--- src/rtl/move_scheduler_pkg.sv ---
// Shared definitions for the movement scheduler and the falling-piece datapath.
// Holds the movement command codes and the arbiter state encoding.
package move_scheduler_pkg;

   localparam int unsigned MV_W = 4;

   localparam logic [MV_W-1:0] MV_CW    = 4'd0;
   localparam logic [MV_W-1:0] MV_ACW   = 4'd1;
   localparam logic [MV_W-1:0] MV_DOWN  = 4'd2;
   localparam logic [MV_W-1:0] MV_LEFT  = 4'd3;
   localparam logic [MV_W-1:0] MV_RIGHT = 4'd4;
   localparam logic [MV_W-1:0] MV_NONE  = 4'd5;

   localparam int unsigned N_USER = 5;

   typedef enum logic {
      IDLE  = 1'b0,
      ISSUE = 1'b1
   } state_t;

endpackage

--- src/rtl/move_scheduler_gravity_timer.sv ---
// Gravity timer: counts ce-cycles up to a velocity-shifted limit and flags expiry.
// Ports:
//   clk, reset      clock and asynchronous active-high reset
//   ce              clock enable
//   clear           synchronous clear (game over)
//   drop            granted soft drop; restarts the period
//   velocity        speed select; period = GRAV_BASE >> velocity
//   tick            registered one-ce-cycle expiry pulse
//   expire_c        combinational expiry, valid on the cycle the counter wraps
module move_scheduler_gravity_timer #(
   parameter int unsigned GRAV_BASE = 25_000_000,
   parameter int unsigned CNT_W     = 25
) (
   input  logic       clk,
   input  logic       reset,
   input  logic       ce,
   input  logic       clear,
   input  logic       drop,
   input  logic [1:0] velocity,
   output logic       tick,
   output logic       expire_c
);

   logic [CNT_W-1:0] count;
   logic [CNT_W-1:0] limit_c;

   // Comparing with >= makes a velocity increase that lands below the
   // current count expire on the very next ce-cycle.
   always_comb begin
      limit_c  = CNT_W'((GRAV_BASE >> velocity) - 32'd1);
      expire_c = ce && !clear && !drop && (count >= limit_c);
   end

   always_ff @(posedge clk or posedge reset) begin
      if (reset) begin
         count <= '0;
         tick  <= 1'b0;
      end else if (ce) begin
         tick <= expire_c;
         if (clear || drop || expire_c) begin
            count <= '0;
         end else begin
            count <= count + CNT_W'(1);
         end
      end
   end

endmodule

--- src/rtl/move_scheduler.sv ---
// Movement scheduler: edge-detects the debounced buttons, holds each request
// pending together with gravity, and issues one movement command at a time
// over a valid/ready handshake.
// Ports:
//   clk, reset            clock and asynchronous active-high reset
//   ce                    clock enable; all state advances only when high
//   clockwise_db .. right_db  debounced button levels
//   velocity              gravity speed select
//   game_over             clears all pending work and blocks new requests
//   move_ready            datapath accepts the current command
//   movement              command code (MV_* in the package)
//   move_valid            movement carries a live command
//   grav_tick             one-ce-cycle pulse on gravity expiry
module move_scheduler #(
   parameter int unsigned GRAV_BASE  = 25_000_000,
   parameter int unsigned CNT_W      = 25,
   parameter int unsigned STARVE_MAX = 2
) (
   input  logic       clk,
   input  logic       reset,
   input  logic       ce,
   input  logic       clockwise_db,
   input  logic       anti_clkwise_db,
   input  logic       down_db,
   input  logic       left_db,
   input  logic       right_db,
   input  logic [1:0] velocity,
   input  logic       game_over,
   input  logic       move_ready,
   output logic [3:0] movement,
   output logic       move_valid,
   output logic       grav_tick
);

   import move_scheduler_pkg::*;

   localparam int unsigned ST_W = (STARVE_MAX > 0) ? $clog2(STARVE_MAX + 1) : 1;

   state_t            state;
   logic [N_USER-1:0] btn_c;
   logic [N_USER-1:0] btn_q;
   logic [N_USER-1:0] edge_c;
   logic [N_USER-1:0] pend;
   logic [N_USER-1:0] user_clr_c;
   logic              grav_pend;
   logic              grav_clr_c;
   logic [ST_W-1:0]   starve;
   logic              starved_c;
   logic              grant_c;
   logic              drop_c;
   logic              expire_c;
   logic [MV_W-1:0]   sel_c;

   // Bit index equals the movement code of each button.
   assign btn_c = {right_db, left_db, down_db, anti_clkwise_db, clockwise_db};

   // Rising edges only; game_over masks them while the edge registers still sample.
   assign edge_c = btn_c & ~btn_q & {N_USER{~game_over}};

   // Grant happens on the accepting ce-cycle of an issued command.
   assign grant_c   = ce && !game_over && (state == ISSUE) && move_ready;
   assign drop_c    = grant_c && (movement == MV_DOWN);
   assign starved_c = grav_pend && (starve == ST_W'(STARVE_MAX));

   // Per-flag clear strobes decoded from the command being granted.
   always_comb begin
      user_clr_c = '0;
      for (int i = 0; i < int'(N_USER); i++) begin
         user_clr_c[i] = grant_c && (movement == MV_W'(i));
      end
      grav_clr_c = grant_c && (movement == MV_NONE);
   end

   // Winner select: forced gravity when starved, else lowest code wins.
   always_comb begin
      sel_c = MV_NONE;
      if (!starved_c) begin
         for (int i = int'(N_USER) - 1; i >= 0; i--) begin
            if (pend[i]) sel_c = MV_W'(i);
         end
      end
   end

   move_scheduler_gravity_timer #(
      .GRAV_BASE (GRAV_BASE),
      .CNT_W     (CNT_W)
   ) u_gravity_timer (
      .clk      (clk),
      .reset    (reset),
      .ce       (ce),
      .clear    (game_over),
      .drop     (drop_c),
      .velocity (velocity),
      .tick     (grav_tick),
      .expire_c (expire_c)
   );

   // Arbiter FSM with pending flags and starvation counter.
   always_ff @(posedge clk or posedge reset) begin
      if (reset) begin
         state      <= IDLE;
         btn_q      <= '0;
         pend       <= '0;
         grav_pend  <= 1'b0;
         starve     <= '0;
         movement   <= MV_NONE;
         move_valid <= 1'b0;
      end else if (ce) begin
         btn_q <= btn_c;
         if (game_over) begin
            state      <= IDLE;
            pend       <= '0;
            grav_pend  <= 1'b0;
            starve     <= '0;
            movement   <= MV_NONE;
            move_valid <= 1'b0;
         end else begin
            // A new request on the granting cycle keeps its flag set.
            pend      <= (pend & ~user_clr_c) | edge_c;
            grav_pend <= (grav_pend & ~grav_clr_c) | expire_c;
            case (state)
               IDLE: begin
                  if ((|pend) || grav_pend) begin
                     movement   <= sel_c;
                     move_valid <= 1'b1;
                     state      <= ISSUE;
                  end
               end
               ISSUE: begin
                  if (move_ready) begin
                     movement   <= MV_NONE;
                     move_valid <= 1'b0;
                     state      <= IDLE;
                     if (movement == MV_NONE) begin
                        starve <= '0;
                     end else if (grav_pend && (starve != ST_W'(STARVE_MAX))) begin
                        starve <= starve + ST_W'(1);
                     end
                  end
               end
               default: state <= IDLE;
            endcase
         end
      end
   end

endmodule
--- config.mk ---
export PLATFORM = ihp-sg13g2
export DESIGN_NAME = move_scheduler
export DESIGN_NICKNAME = d
export VERILOG_FILES = /design/src/rtl/move_scheduler_pkg.sv /design/src/rtl/move_scheduler_gravity_timer.sv /design/src/rtl/move_scheduler.sv
export SDC_FILE = /design/constraint.sdc
export NUM_CORES = 1
export LEC_CHECK = 0
export BUFFER_PORTS_ARGS = -buffer_cell sg13g2_buf_4
export CAP_MARGIN = 20
export CORE_MARGIN = 20
export CORE_UTILIZATION = 60
export DETAILED_ROUTE_END_ITERATION = 12
export GPL_TIMING_DRIVEN = 0
export PLACE_DENSITY = 0.81
export SLEW_MARGIN = 0
export SYNTH_ARGS = -nofsm -noshare
export SYNTH_HDL_FRONTEND = slang
export SYNTH_HIERARCHICAL = 1
export SYNTH_SLANG_ARGS = --single-unit
--- constraint.sdc ---
create_clock -name clk -period 2.29 [get_ports clk]
set_input_delay 0.458 -clock clk [delete_from_list [all_inputs] [get_ports clk]]
set_output_delay 0.458 -clock clk [all_outputs]
set_load 0.005 [all_outputs]
**Word-level counts from Yosys, hierarchy flattened**

Cells that the tools add are included.
W data, S select, Z words.

- Memories: 0
- Register bits: 45
- Word-level logic and storage cells: 85
- Memory bits (read-only): 0
- Latch bits: 0
- RAM bits: 0
- Output and inout port bits: 6

- Multipliers: 0
- Muxes and demuxes: 26
- Bitwise operators: 11
- Shift-type cells: 1
- Equality and inequality tests: 9
- Magnitude comparators: 1
- Divide/modulo/power cells: 0
- Add/sub/neg operators: 3
- Reductions and logical operators: 25

Operators with widths:

| operator | number |
|---|---|
| $mux W4 | 8 |
| $add A25 B1 Y25 const B | 1 |
| $ge A25 B25 Y1 | 1 |
| $mux W25 | 1 |
| $shr A25 B2 Y25 const A | 1 |
| $sub A25 B1 Y25 const B | 1 |
| $and A5 B5 Y5 | 3 |
| $logic_and A1 B1 Y1 | 13 |
| $mux W2 | 5 |
| $not A5 Y5 | 2 |
| $eq A4 B2 Y1 const B | 2 |
| $eq A4 B3 Y1 const B | 2 |
| $mux W1 | 8 |
| $pmux W4 S2 | 1 |
| $ne A3 B3 Y1 const B | 2 |
| $mux W5 | 1 |
| $or A5 B5 Y5 | 1 |
| $reduce_or A5 Y1 | 1 |
| $eq A4 B1 Y1 const B | 1 |
| $logic_not A4 Y1 | 1 |
| $pmux W1 S2 | 2 |
| $reduce_and A4 Y1 | 1 |
| $reduce_bool A2 Y1 | 2 |
| $logic_or A1 B1 Y1 | 3 |
| other kinds (9) | 12 |

**Logic depth before layout (Yosys ltp)**

Gate-level depths: netlist of run 1.

- Depth in word-level cells: 10
- Mapped depth: 10

**By module**

Netlist of run 1, hierarchy kept.

Modules (own cells, without submodules):

| module | area an instance (um2) | cells an instance | instances |
|---|---|---|---|
| move_scheduler_gravity_timer | 3100.7 | 217 | 1 |
| move_scheduler | 1694.3 | 100 | 1 |

**Worst setup path after synthesis of run 1**

No wires, ideal clock.

- Path kind: input-to-reg
- Start: input port ce
- End: register u_gravity_timer.count[23]
- Path slack: 0.541 ns
- Setup time: 0.119 ns
- Arrival time: 1.629 ns
- Stages on the path: 9
- Path buffers: 1
- Required time: 2.171 ns
- Cell sequence: and3_1 > nand4_1 > nor4_2 > and3_1 > buf_8 > and2_2 > nand2_2 > xor2_1 > nor2_2

- Longest elaborated chain between the ends: 9

Ends and longest elaborated chain:

| what | RTL line | RTL |
|---|---|---|
| start: declaration | move_scheduler.sv:21 | `input logic ce,` |
| $logic_and A1 B1 Y1 | move_scheduler_gravity_timer.sv:31, move_scheduler.sv:61 |  |
| $logic_and A1 B1 Y1 (2 in a row) | move_scheduler.sv:61 | `assign grant_c = ce && !game_over && (state == ISSUE) && move_ready;` |
| $logic_and A1 B1 Y1 | move_scheduler.sv:62 | `assign drop_c = grant_c && (movement == MV_DOWN);` |
| $logic_not A1 Y1 | move_scheduler_gravity_timer.sv:31 | `expire_c = ce && !clear && !drop && (count >= limit_c);` |
| $logic_and A1 B1 Y1 (2 in a row) | move_scheduler_gravity_timer.sv:31 |  |
| $logic_or A1 B1 Y1 | move_scheduler_gravity_timer.sv:40 | `if (clear \|\| drop \|\| expire_c) begin` |
| $mux W25 | move_scheduler_gravity_timer.sv:40 |  |
| end signal: assignment | move_scheduler_gravity_timer.sv:43 | `count <= count + CNT_W'(1);` |
| end: declaration | move_scheduler_gravity_timer.sv:24 | `logic [CNT_W-1:0] count;` |

Several ways; a longest one is shown, not always the timed one.
A chain may end at the register's enable or synchronous reset.

**Worst setup path after layout of run 1**

- Start: input port velocity[1]
- End: register u_gravity_timer.count[9]

- Longest elaborated chain between the ends: 6

Ends and longest elaborated chain:

| what | RTL line | RTL |
|---|---|---|
| start: declaration | move_scheduler.sv:27 | `input logic [1:0] velocity,` |
| $shr A25 B2 Y25 | move_scheduler_gravity_timer.sv:30 | `limit_c = CNT_W'((GRAV_BASE >> velocity) - 32'd1);` |
| $sub A25 B1 Y25 | move_scheduler_gravity_timer.sv:30 |  |
| $ge A25 B25 Y1 | move_scheduler_gravity_timer.sv:31 |  |
| $logic_and A1 B1 Y1 | move_scheduler_gravity_timer.sv:31 |  |
| $logic_or A1 B1 Y1 | move_scheduler_gravity_timer.sv:40 |  |
| $mux W25 | move_scheduler_gravity_timer.sv:40 |  |

Every way passes these cells.

==> metrics.md, run 1 <==
| Metric | Value |
|---|---|
| Remaining DRCs | `0` |
| CTS-repair resized insts | `0` |
| Area occupied by registers | `2160 um^2` |
| Power density of the placed cells | `306 nW/um^2` |
| Fmax | `468 MHz` |
| Total of buffers placed on input and output ports | `16` |
| TritonCTS clock tree | `done` |
| Unrepaired setup endpoints after global routing | `false` |
| Worst-path maximum fanout | `8` |
| Worst hold slack after final layout | `0.287 ns` |
| Commonest cells after routing, fill and taps aside | `44 x dfrbpq_1, 36 x nor2_1, 32 x inv_1, 32 x o21ai_1, 27 x buf_4` |
| Total via count in the routed design | `2,410` |
| Wire length on Metal2 | `4460 um` |
| Commonest non-fill, non-tap cell in the layout | `dfrbpq_1` |
| Post-synthesis cell count | `317` |
| Worst Clk Skew | `0.00386 ns` |
| GRT Total Usage | `7.24%` |
| Antenna diode instance count | `0` |
| Via count of the first global-routing pass | `2,324` |
| Number of endpoints failing setup at the final stage | `0` |
| Most instantiated flip-flop cell in the synthesis netlist | `dfrbpq_1` |
| Part of the cycle the worst path needs | `93.3%` |
| Routability congestion estimate from global placement | `0.471` |
| Register bit total from synthesis | `44` |
| Area growth from synthesis to final layout | `10.4%` |
| Multi-input gate area | `2360 um^2` |
| Die span in x | `129 um` |
| Detail Placement HPWL | `6440 um` |
| Run status | `finished, final reports clean` |
| Synthesized Nets | `329` |
| Minimum period implied by the final worst setup slack | `2.14 ns` |
| Yosys warns | `4` |
| Hold path start | `move_valid` |
| Maximum buffer depth of the clock tree | `2` |
| Top Ports | `18` |
| Final standard cell utilization of the core | `71.7%` |
| Overall routed net length | `8370 um` |
| CTS clk-pin slew, worst paths | `0.05 ns` |
| Net count of the finished layout | `372` |
| Worst setup path start | `velocity[1]` |
| Number of violations reported at the end of detailed-routing iteration 0 | `148` |
| Data arrival at the endpoint of the critical path | `2.25 ns` |
| Cell leakage power | `159 nW` |
| Max IR drop VDD | `2320 uV` |
| Worst-Skew Late Latency | `0.23 ns` |
| Clock Root Buffer | `buf_4` |
| Post-CTS Repair Setup Buffers | `0` |
| Final routed wire length divided by cell count | `23.1 um` |
| Count of nets left with antenna violations after detail routing | `0` |
| Max-Slew Margin vs Limit | `85.6%` |
| Final number of hold-violating endpoints | `0` |
| Required time at the endpoint of the critical path | `2.40 ns` |
| Max cap viols | `0` |
| Crit Path Category | `input pin to flop` |
| Placeable core region | `7380 um^2` |
| Number of CTS-inserted buffers | `9` |
| Maximum number of pins on one net before global-route repair | `9` |
| CTS Hold Bufs | `0` |
| Metal4 layer wire length in the routed design | `225 um` |
| TritonCTS sink count | `44` |
| Number of distinct library cells after synthesis | `33` |
| Fraction of the yosys area taken by sequential cells | `45.0%` |
| Average instance area after synthesis | `15.1 um^2` |
| Min-delay worst type | `flop to flop` |
| Die Y | `129 um` |
| Fraction of layout cells with a size suffix above 1 | `11.3%` |
| Std-Cell Rows | `22` |
| Category of the worst setup path capture point | `flop` |
| Area enclosed by the die boundary | `16,700 um^2` |
| Initial antenna violation count | `0` |
| Sum of overflow across all layers after global routing | `0` |
| Starting density of the core | `64.9%` |
| Metal3 wire length | `3680 um` |
| First-pass GRT wire length | `13,800 um` |
| Type of element launching the critical path | `input pin` |
| Post-synth design cell area | `4800 um^2` |
| Worst flop-to-flop path startpoint | `u_gravity_timer/count[21]` |
| FILL cells | `339` |
| Pins over their fanout limit | `0` |
| Vias per inst | `6.66` |
| First-pass iteration count of the detailed router | `4` |
| Final Slew Violations | `0` |
| Transition at the pin with the smallest max-transition slack | `0.361 ns` |
| H-tree levels | `3` |
| Number of tap cells added at floorplan | `0` |
cell usage after synthesis, types with 2 or more instances:
cell | number | area [um^2]
buf_4 | 2 | 29.0
nand4_1 | 8 | 87.1
inv_1 | 28 | 152
nor4_1 | 4 | 43.5
buf_1 | 7 | 50.8
a21o_1 | 4 | 50.8
nand2_2 | 3 | 32.7
o21ai_1 | 32 | 290
or2_1 | 2 | 18.1
nand2_1 | 19 | 138
nand2b_1 | 8 | 72.6
or3_1 | 2 | 25.4
a221oi_1 | 7 | 102
xor2_1 | 5 | 72.6
buf_2 | 2 | 18.1
nor2_1 | 36 | 261
nor2_2 | 4 | 43.5
nor4_2 | 3 | 65.3
nand3b_1 | 4 | 50.8
a21oi_1 | 18 | 163
nor2b_1 | 6 | 54.4
mux2_1 | 10 | 181
and4_1 | 3 | 43.5
nor3_1 | 16 | 145
xnor2_1 | 5 | 72.6
and2_1 | 4 | 36.3
and3_1 | 6 | 76.2
a22oi_1 | 12 | 130
dfrbpq_1 | 44 | 2160
nand3_1 | 10 | 90.7
final timing paths:
kind	endpoint	slack [ns]	cells past startpoint
setup / recovery	u_gravity_timer/count[9]	0.15	11
hold / removal	move_valid	0.29	2
setup reg to reg	u_gravity_timer/count[9]	0.31	10
hold reg to reg	move_valid	0.29	2
max in group asynchronous	u_gravity_timer/count[15]	1.34	4
min in group asynchronous	state	0.59	3
metal layers:
metal | up-vias | track usage (%) | part of all wire (%)
Metal1 | 1235 | - | -
Metal2 | 1114 | 18.2 | 53
Metal3 | 61 | 11.6 | 44
Metal4 | 0 | 0 | 2.7
Metal5 | - | 0 | 0
sequential cells by signal, summed over array words and instances (netlist names):
signal	cells
btn_q	5
grav_pend	1
move_valid	1
movement	3
pend	5
starve	2
state	1
u_gravity_timer/count	25
u_gravity_timer/tick	1
area by class of cell:
type | instances | share of cell area (%)
plain buffers | 12 | 2.30
clock buffers | 9 | 2.47
clock inverters | 4 | 0.411
inverters | 28 | 2.88
multi-input cells | 232 | 44.5
flip-flops and latches | 44 | 40.7
tie cells | 1 | 0.137
repair buffers | 32 | 6.58
cells by family (layout without fill, tap and decap cells):
| group | Yosys count | in the layout | synth area share, % |
|---|---|---|---|
| AOI/OAI and AO/OA | 73 | 73 | 15.4 |
| xor gates and xnor gates | 10 | 10 | 3.03 |
| buffers and inverters | 40 | 85 | 5.71 |
| DFF | 44 | 44 | 45.0 |
| muxes | 10 | 10 | 3.78 |
| other | 1 | 1 | 0.151 |
| and+or+nand+nor | 139 | 139 | 27.0 |
where the power goes:
group	switching, mW	internal, mW
clock network	0.167	0.150
logic	0.0910	0.0755
registers	0.0383	1.10
critical path, cell delays in order:
cell and delay [ns]:
buf_4 0.08, nand2_1 0.18, nor4_1 0.33, a221oi_1 0.13
nor3_1 0.14, and4_1 0.22, nor4_2 0.07, nor2_2 0.19
buf_2 0.16, buf_1 0.20, nor2_1 0.08
through the flow:
stage | area (um^2) | setup TNS, ns | total power [mW] | setup slack (ns) | cells
5_1_grt | 5300 | 0 | 1.68 | 0.00465 | 362
2_1_floorplan | 4800 | 0 | 1.25 | 0.541 | 317
3_5_place_dp | 5140 | -0.320 | 1.32 | -0.0468 | 349
3_3_place_gp | 5030 | 0 | 1.30 | 0.142 | 333
6_report | 5300 | 0 | 1.62 | 0.154 | 362
4_1_cts | 5300 | 0 | 1.63 | 0.192 | 362
No activity file was read; power rests on OpenSTA's default activity.
==> run 2: changes to the inputs <==
--- a/config.mk
+++ b/config.mk
@@ -5,13 +5,13 @@
 export SDC_FILE = /design/constraint.sdc
 export NUM_CORES = 1
 export LEC_CHECK = 0
-export BUFFER_PORTS_ARGS = -buffer_cell sg13g2_buf_4
 export CAP_MARGIN = 20
 export CORE_MARGIN = 20
 export CORE_UTILIZATION = 60
 export DETAILED_ROUTE_END_ITERATION = 12
+export DONT_BUFFER_PORTS = 1
 export GPL_TIMING_DRIVEN = 0
-export PLACE_DENSITY = 0.81
+export PLACE_DENSITY = 0.79
 export SLEW_MARGIN = 0
 export SYNTH_ARGS = -nofsm -noshare
 export SYNTH_HDL_FRONTEND = slang
==> run 2 against run 1 <==
Compared with the run above: critical path type unchanged; clock skew is 0.0050 ns higher; final area is 4.4% lower; clock power is 2% higher; core utilization is 3.1 points lower; hold slack better by 0.021 ns; combinational power is 16% lower; highest routed layer is now Metal5; non-clock buffer count is 16 lower.
==> metrics.md, run 2 (synthesis gave the netlist of run 1 again) <==
| Metric | Value |
|---|---|
| Run status | `finished, final reports clean` |
| Biggest cell delay along the critical path | `0.24 ns` |
| First-pass GRT wire length | `13,800 um` |
| TritonCTS clock tree | `done` |
| Worst Clk Skew | `0.00887 ns` |
| CTS Hold Bufs | `0` |
| Clock Root Buffer | `buf_4` |
| Cell leakage power | `167 nW` |
| Number of endpoints failing setup at the final stage | `0` |
| Placeable core region | `7380 um^2` |
| Top Ports | `18` |
| Maximum number of pins on one net before global-route repair | `9` |
| Total via count in the routed design | `2,312` |
| Power density of the placed cells | `317 nW/um^2` |
| Category of the worst setup path capture point | `flop` |
| Sequence of cells on the critical path | `buf_2 > buf_1 > nor2_1 > mux2_1 > a221oi_1 > nor3_1 > and4_1 > nor4_2 > nor2_2 > buf_2 > buf_1 > nor2_1` |
| Starting density of the core | `64.9%` |
| TritonCTS sink count | `44` |
| Fmax | `480 MHz` |
| Final Instance Area | `5060 um^2` |
| First-pass iteration count of the detailed router | `4` |
| Max IR drop VDD | `2860 uV` |
| Data arrival at the endpoint of the critical path | `2.19 ns` |
| Die Y | `129 um` |
| Sum of overflow across all layers after global routing | `0` |
| Std-Cell Rows | `22` |
| Routability congestion estimate from global placement | `0.488` |
| Largest register by flop count | `u_gravity_timer/count` |
| Crit Path Category | `input pin to flop` |
| CTS clk-pin slew, worst paths | `0.05 ns` |
| Net count of the finished layout | `356` |
| Commonest non-fill, non-tap cell in the layout | `dfrbpq_1` |
| Cell area after placement | `4910 um^2` |
| Fraction of layout cells with a size suffix above 1 | `7.23%` |
| Largest register FFs | `25` |
| GRT Total Usage | `7.46%` |
| Total of buffers placed on input and output ports | `0` |
| Die span in x | `129 um` |
| Design Power | `1.60 mW` |
| Number of CTS-inserted buffers | `9` |
| Detail Placement HPWL | `6430 um` |
| Transition at the pin with the smallest max-transition slack | `0.357 ns` |
| Setup TNS | `0 ns` |
| Maximum buffer depth of the clock tree | `2` |
| Library cell contributing the largest single delay on the critical path | `nor2_1` |
| Area enclosed by the die boundary | `16,700 um^2` |
| Final Slew Violations | `0` |
| Via count of the first global-routing pass | `2,323` |
| Number of tap cells added at floorplan | `0` |
| Min-delay worst type | `flop to flop` |
| Part of the cycle the worst path needs | `91.0%` |
| Final number of hold-violating endpoints | `0` |
| Max cap viols | `0` |
| Worst-path maximum fanout | `8` |
| H-tree levels | `3` |
| Type of element launching the critical path | `input pin` |
| Initial antenna violation count | `0` |
| Vias per inst | `6.68` |
| Number of violations reported at the end of detailed-routing iteration 0 | `196` |
| Max-Slew Margin vs Limit | `85.8%` |
| Final routed wire length divided by cell count | `24.5 um` |
| Commonest cells after routing, fill and taps aside | `44 x dfrbpq_1, 36 x nor2_1, 32 x inv_1, 32 x o21ai_1, 23 x buf_1` |
| Count of nets left with antenna violations after detail routing | `0` |
| Post-CTS Repair Setup Buffers | `0` |
| Overall routed net length | `8490 um` |
| Worst-Skew Late Latency | `0.23 ns` |
| Largest registers ranked by flip-flop count | `u_gravity_timer/count (25), btn_q (5), pend (5)` |
| Unrepaired setup endpoints after global routing | `false` |
| Family with the most delay on the worst path | `simple AND/OR/NAND/NOR gates` |
| CTS-repair resized insts | `0` |
| Required time at the endpoint of the critical path | `2.40 ns` |
| Minimum period implied by the final worst setup slack | `2.08 ns` |
| Area growth from synthesis to final layout | `5.60%` |
| Pins over their fanout limit | `0` |
| Remaining DRCs | `0` |
| Antenna diode instance count | `0` |
| Buffers and inverters on the worst path | `4` |
[run 2: changes by cell type in the layout (fill, tap and decap cells not counted)]
cell	previous run	this run
buf_4	27	11
[run 2: metal layers]
layer   GRT usage, %  routed length, um  vias to the layer above
Metal5             0                  4                        -
Metal4         0.200                283                        2
Metal3          12.3               3960                       72
Metal2          18.0               4250                     1043
Metal1             -                  -                     1195
[run 2: path summary, 6_finish.rpt]
kind / end / startpoint / slack (ns) / depth (start not counted)
min: move_valid / move_valid / 0.31 / 2
min in group asynchronous: pend[2] / reset / 0.51 / 2
min reg2reg: move_valid / move_valid / 0.31 / 2
max reg2reg: u_gravity_timer/count[7] / u_gravity_timer/count[22] / 0.31 / 10
max: u_gravity_timer/count[7] / velocity[0] / 0.21 / 12
max in group asynchronous: u_gravity_timer/count[19] / reset / 1.18 / 4
[run 2: report_power, final]
part	total (mW)	internal, mW	switching [mW]
Combinational	0.141	0.0565	0.0844
Sequential	1.14	1.10	0.0383
Clock	0.324	0.150	0.174
[run 2: cell type report]
class	count	area, um^2
multi-input combinational	232	2360
fill	363	2320
sequential	44	2160
inverter	28	152
clock buffer	9	131
buffer	12	122
timing repair buffer	16	116
clock inverter	4	21.8
tie	1	7.26
[run 2: worst reg2reg max path, delay by kind of cell, from the launching register on]
kind | cells | stage delay (ns)
buffers and inverters | 2 | 0.37
AND/OR/NAND/NOR | 7 | 1.14
flip-flops | 1 | 0.23
AO/OA/AOI/OAI | 1 | 0.13
[run 2: through the flow]
| step | cells | setup WS (ns) | hold WS, ns | util [%] |
|---|---|---|---|---|
| global route | 346 | 0.0537 | 0.316 | 68.6 |
| CTS | 346 | 0.241 | 0.315 | 68.6 |
| floorplan | 317 | 0.541 | 0.269 | - |
| global placement | 317 | 0.221 | 0.296 | 64.9 |
| finish | 346 | 0.206 | 0.308 | 68.6 |
| detailed placement | 333 | -0.00235 | 0.298 | 66.5 |
==> run 3: changes to the inputs <==
--- a/config.mk
+++ b/config.mk
@@ -8,11 +8,12 @@
 export CAP_MARGIN = 20
 export CORE_MARGIN = 20
 export CORE_UTILIZATION = 60
+export CTS_BUF_LIST = sg13g2_buf_2
 export DETAILED_ROUTE_END_ITERATION = 12
 export DONT_BUFFER_PORTS = 1
 export GPL_TIMING_DRIVEN = 0
 export PLACE_DENSITY = 0.79
-export SLEW_MARGIN = 0
+export SLEW_MARGIN = 20
 export SYNTH_ARGS = -nofsm -noshare
 export SYNTH_HDL_FRONTEND = slang
 export SYNTH_HIERARCHICAL = 1
==> constraint.sdc (replaced) <==
create_clock -name clk -period 2.29 [get_ports clk]
set_input_delay 0 -clock clk [delete_from_list [all_inputs] [get_ports clk]]
set_output_delay 0 -clock clk [all_outputs]
set_load 0.005 [all_outputs]
==> run 3 against run 2 <==
Compared with the run above: clock skew rose by 0.0084 ns; hold slack got worse by 0.29 ns; non-clock buffer count rose by 9; final area rose by 1.9%; flip-flop and latch count did not move; die area did not move; total power fell by 4.0%; first-iteration DRC count fell by 18%; worst setup slack improved by 0.097 ns; via count rose by 2.6%; register-to-register slack barely moved; cell count rose by 2.6%; highest routed layer is now Metal4.
==> metrics.md, run 3 (synthesis gave the netlist of run 1 again) <==
| Metric | Value |
|---|---|
| Category of the worst setup path capture point | `flop` |
| Library cell contributing the largest single delay on the critical path | `nor4_1` |
| Via count of the first global-routing pass | `2,380` |
| Data arrival at the endpoint of the critical path | `2.13 ns` |
| Total of buffers placed on input and output ports | `0` |
| Total via count in the routed design | `2,373` |
| FILL cells | `351` |
| Max cap viols | `0` |
| Max-Slew Margin vs Limit | `86.0%` |
| Worst-Skew Late Latency | `0.26 ns` |
| Cell leakage power | `164 nW` |
| Setup slack at placement | `0.368 ns` |
| Number of tap cells added at floorplan | `0` |
| Std-Cell Rows | `22` |
| Multi-input gate area | `2360 um^2` |
| Clock Root Buffer | `buf_2` |
| TritonCTS clock tree | `done` |
| Die Y | `129 um` |
| Remaining DRCs | `0` |
| CTS clk-pin slew, worst paths | `0.08 ns` |
| Worst r2r path cells | `10` |
| Final routed wire length divided by cell count | `24.6 um` |
| Crit Path Category | `flop to flop` |
| Final cell count without fillers | `355` |
| Die span in x | `129 um` |
| Top Ports | `18` |
| Type of element launching the critical path | `flop` |
| Final standard cell utilization of the core | `69.9%` |
| Count of nets left with antenna violations after detail routing | `0` |
| Biggest cell delay along the critical path | `0.31 ns` |
| Max IR drop VDD | `2580 uV` |
| First-pass GRT wire length | `14,100 um` |
| Area occupied by registers | `2160 um^2` |
| Worst hold slack after final layout | `0.0217 ns` |
| Routability congestion estimate from global placement | `0.488` |
| Cells on Worst Hold Path | `4` |
| Number of violations reported at the end of detailed-routing iteration 0 | `160` |
| First-pass iteration count of the detailed router | `4` |
| Maximum buffer depth of the clock tree | `2` |
| Final number of hold-violating endpoints | `0` |
| Number of placed instances, taps included | `333` |
| Final Instance Area | `5160 um^2` |
| Overall routed net length | `8740 um` |
| Commonest cells after routing, fill and taps aside | `44 x dfrbpq_1, 36 x nor2_1, 32 x inv_1, 32 x o21ai_1, 23 x buf_1` |
| Transition at the pin with the smallest max-transition slack | `0.351 ns` |
| TritonCTS sink count | `44` |
| Worst Clk Skew | `0.0172 ns` |
| Largest register FFs | `25` |
| Pins over their fanout limit | `0` |
| Antenna diode instance count | `0` |
| Minimum period implied by the final worst setup slack | `1.99 ns` |
| Initial antenna violation count | `0` |
| H-tree levels | `3` |
| Placeable core region | `7380 um^2` |
| Setup TNS | `0 ns` |
| Required time at the endpoint of the critical path | `2.43 ns` |
| Power density of the placed cells | `298 nW/um^2` |
| Cell area after placement | `4910 um^2` |
| Post-CTS Repair Setup Buffers | `0` |
| Fmax | `503 MHz` |
| Net count of the finished layout | `365` |
| Run status | `finished, final reports clean` |
| Detail Placement HPWL | `6430 um` |
| Area enclosed by the die boundary | `16,700 um^2` |
| Unrepaired setup endpoints after global routing | `false` |
| Area growth from synthesis to final layout | `7.64%` |
| Part of the cycle the worst path needs | `86.8%` |
| Number of endpoints failing setup at the final stage | `0` |
| GRT Total Usage | `7.60%` |
| Min-delay worst type | `input pin to flop` |
| Sequence of cells on the critical path | `nand2b_1 > nor4_1 > a221oi_1 > nor3_1 > and4_1 > nor4_2 > nor2_2 > buf_2 > buf_1 > nor2_1` |
| Commonest non-fill, non-tap cell in the layout | `dfrbpq_1` |
| Vias per inst | `6.68` |
| Fraction of layout cells with a size suffix above 1 | `7.04%` |
| Worst setup slack after layout | `0.303 ns` |
| Design Power | `1.54 mW` |
| Largest registers ranked by flip-flop count | `u_gravity_timer/count (25), btn_q (5), pend (5)` |
| Number of CTS-inserted buffers | `9` |
| Maximum number of pins on one net before global-route repair | `9` |
| Worst-path maximum fanout | `8` |
| Largest register by flop count | `u_gravity_timer/count` |
| Final Slew Violations | `0` |
| Sum of overflow across all layers after global routing | `0` |
| Starting density of the core | `64.9%` |
==> run 3: layout make-up <==
cell class	instances	area share (%)
multi-input combinational	232	45.7
sequential	44	41.8
timing repair buffer	25	5.10
inverter	28	2.95
buffer	12	2.36
clock buffer	9	1.58
clock inverter	4	0.422
tie	1	0.141
==> run 3: worst paths after layout <==
| path | from | endpoint | slack (ns) |
|---|---|---|---|
| max in group asynchronous | reset | u_gravity_timer/count[19] | 1.64 |
| worst min register to register | move_valid | move_valid | 0.32 |
| worst min-delay path | ce | u_gravity_timer/count[7] | 0.02 |
| worst max register to register | u_gravity_timer/count[22] | u_gravity_timer/count[14] | 0.30 |
| worst max-delay path | u_gravity_timer/count[22] | u_gravity_timer/count[14] | 0.30 |
| min in group asynchronous | reset | pend[2] | 0.03 |
==> run 3: critical path, delay by kind of cell (launching register included) <==
kind / cells / cell delay (ns)
compound gates: 1 / 0.13
simple gates: 7 / 1.12
flops: 1 / 0.25
buf+inv: 2 / 0.37
==> run 3: what timing repair did <==
item | CTS | global route
endpoints found under the hold margin | 18 | 0
gates resized for setup | 0 | 0
hold buffers | 9 | 0
==> run 3: layer usage <==
layer	wire, um	GRT usage [%]	vias up	part of all wire, %
Metal1	-	-	1214	-
Metal4	530	0.456	0	6.1
Metal5	0	0	-	0
Metal2	4160	18.2	1056	48
Metal3	4050	12.4	103	46
==> run 3: where the power goes <==
part / switching (mW) / internal [mW] / total (mW)
sequential: 0.0381 / 1.09 / 1.13
clock: 0.173 / 0.0832 / 0.256
combinational: 0.0881 / 0.0646 / 0.153
total: 0.299 / 1.24 / 1.54
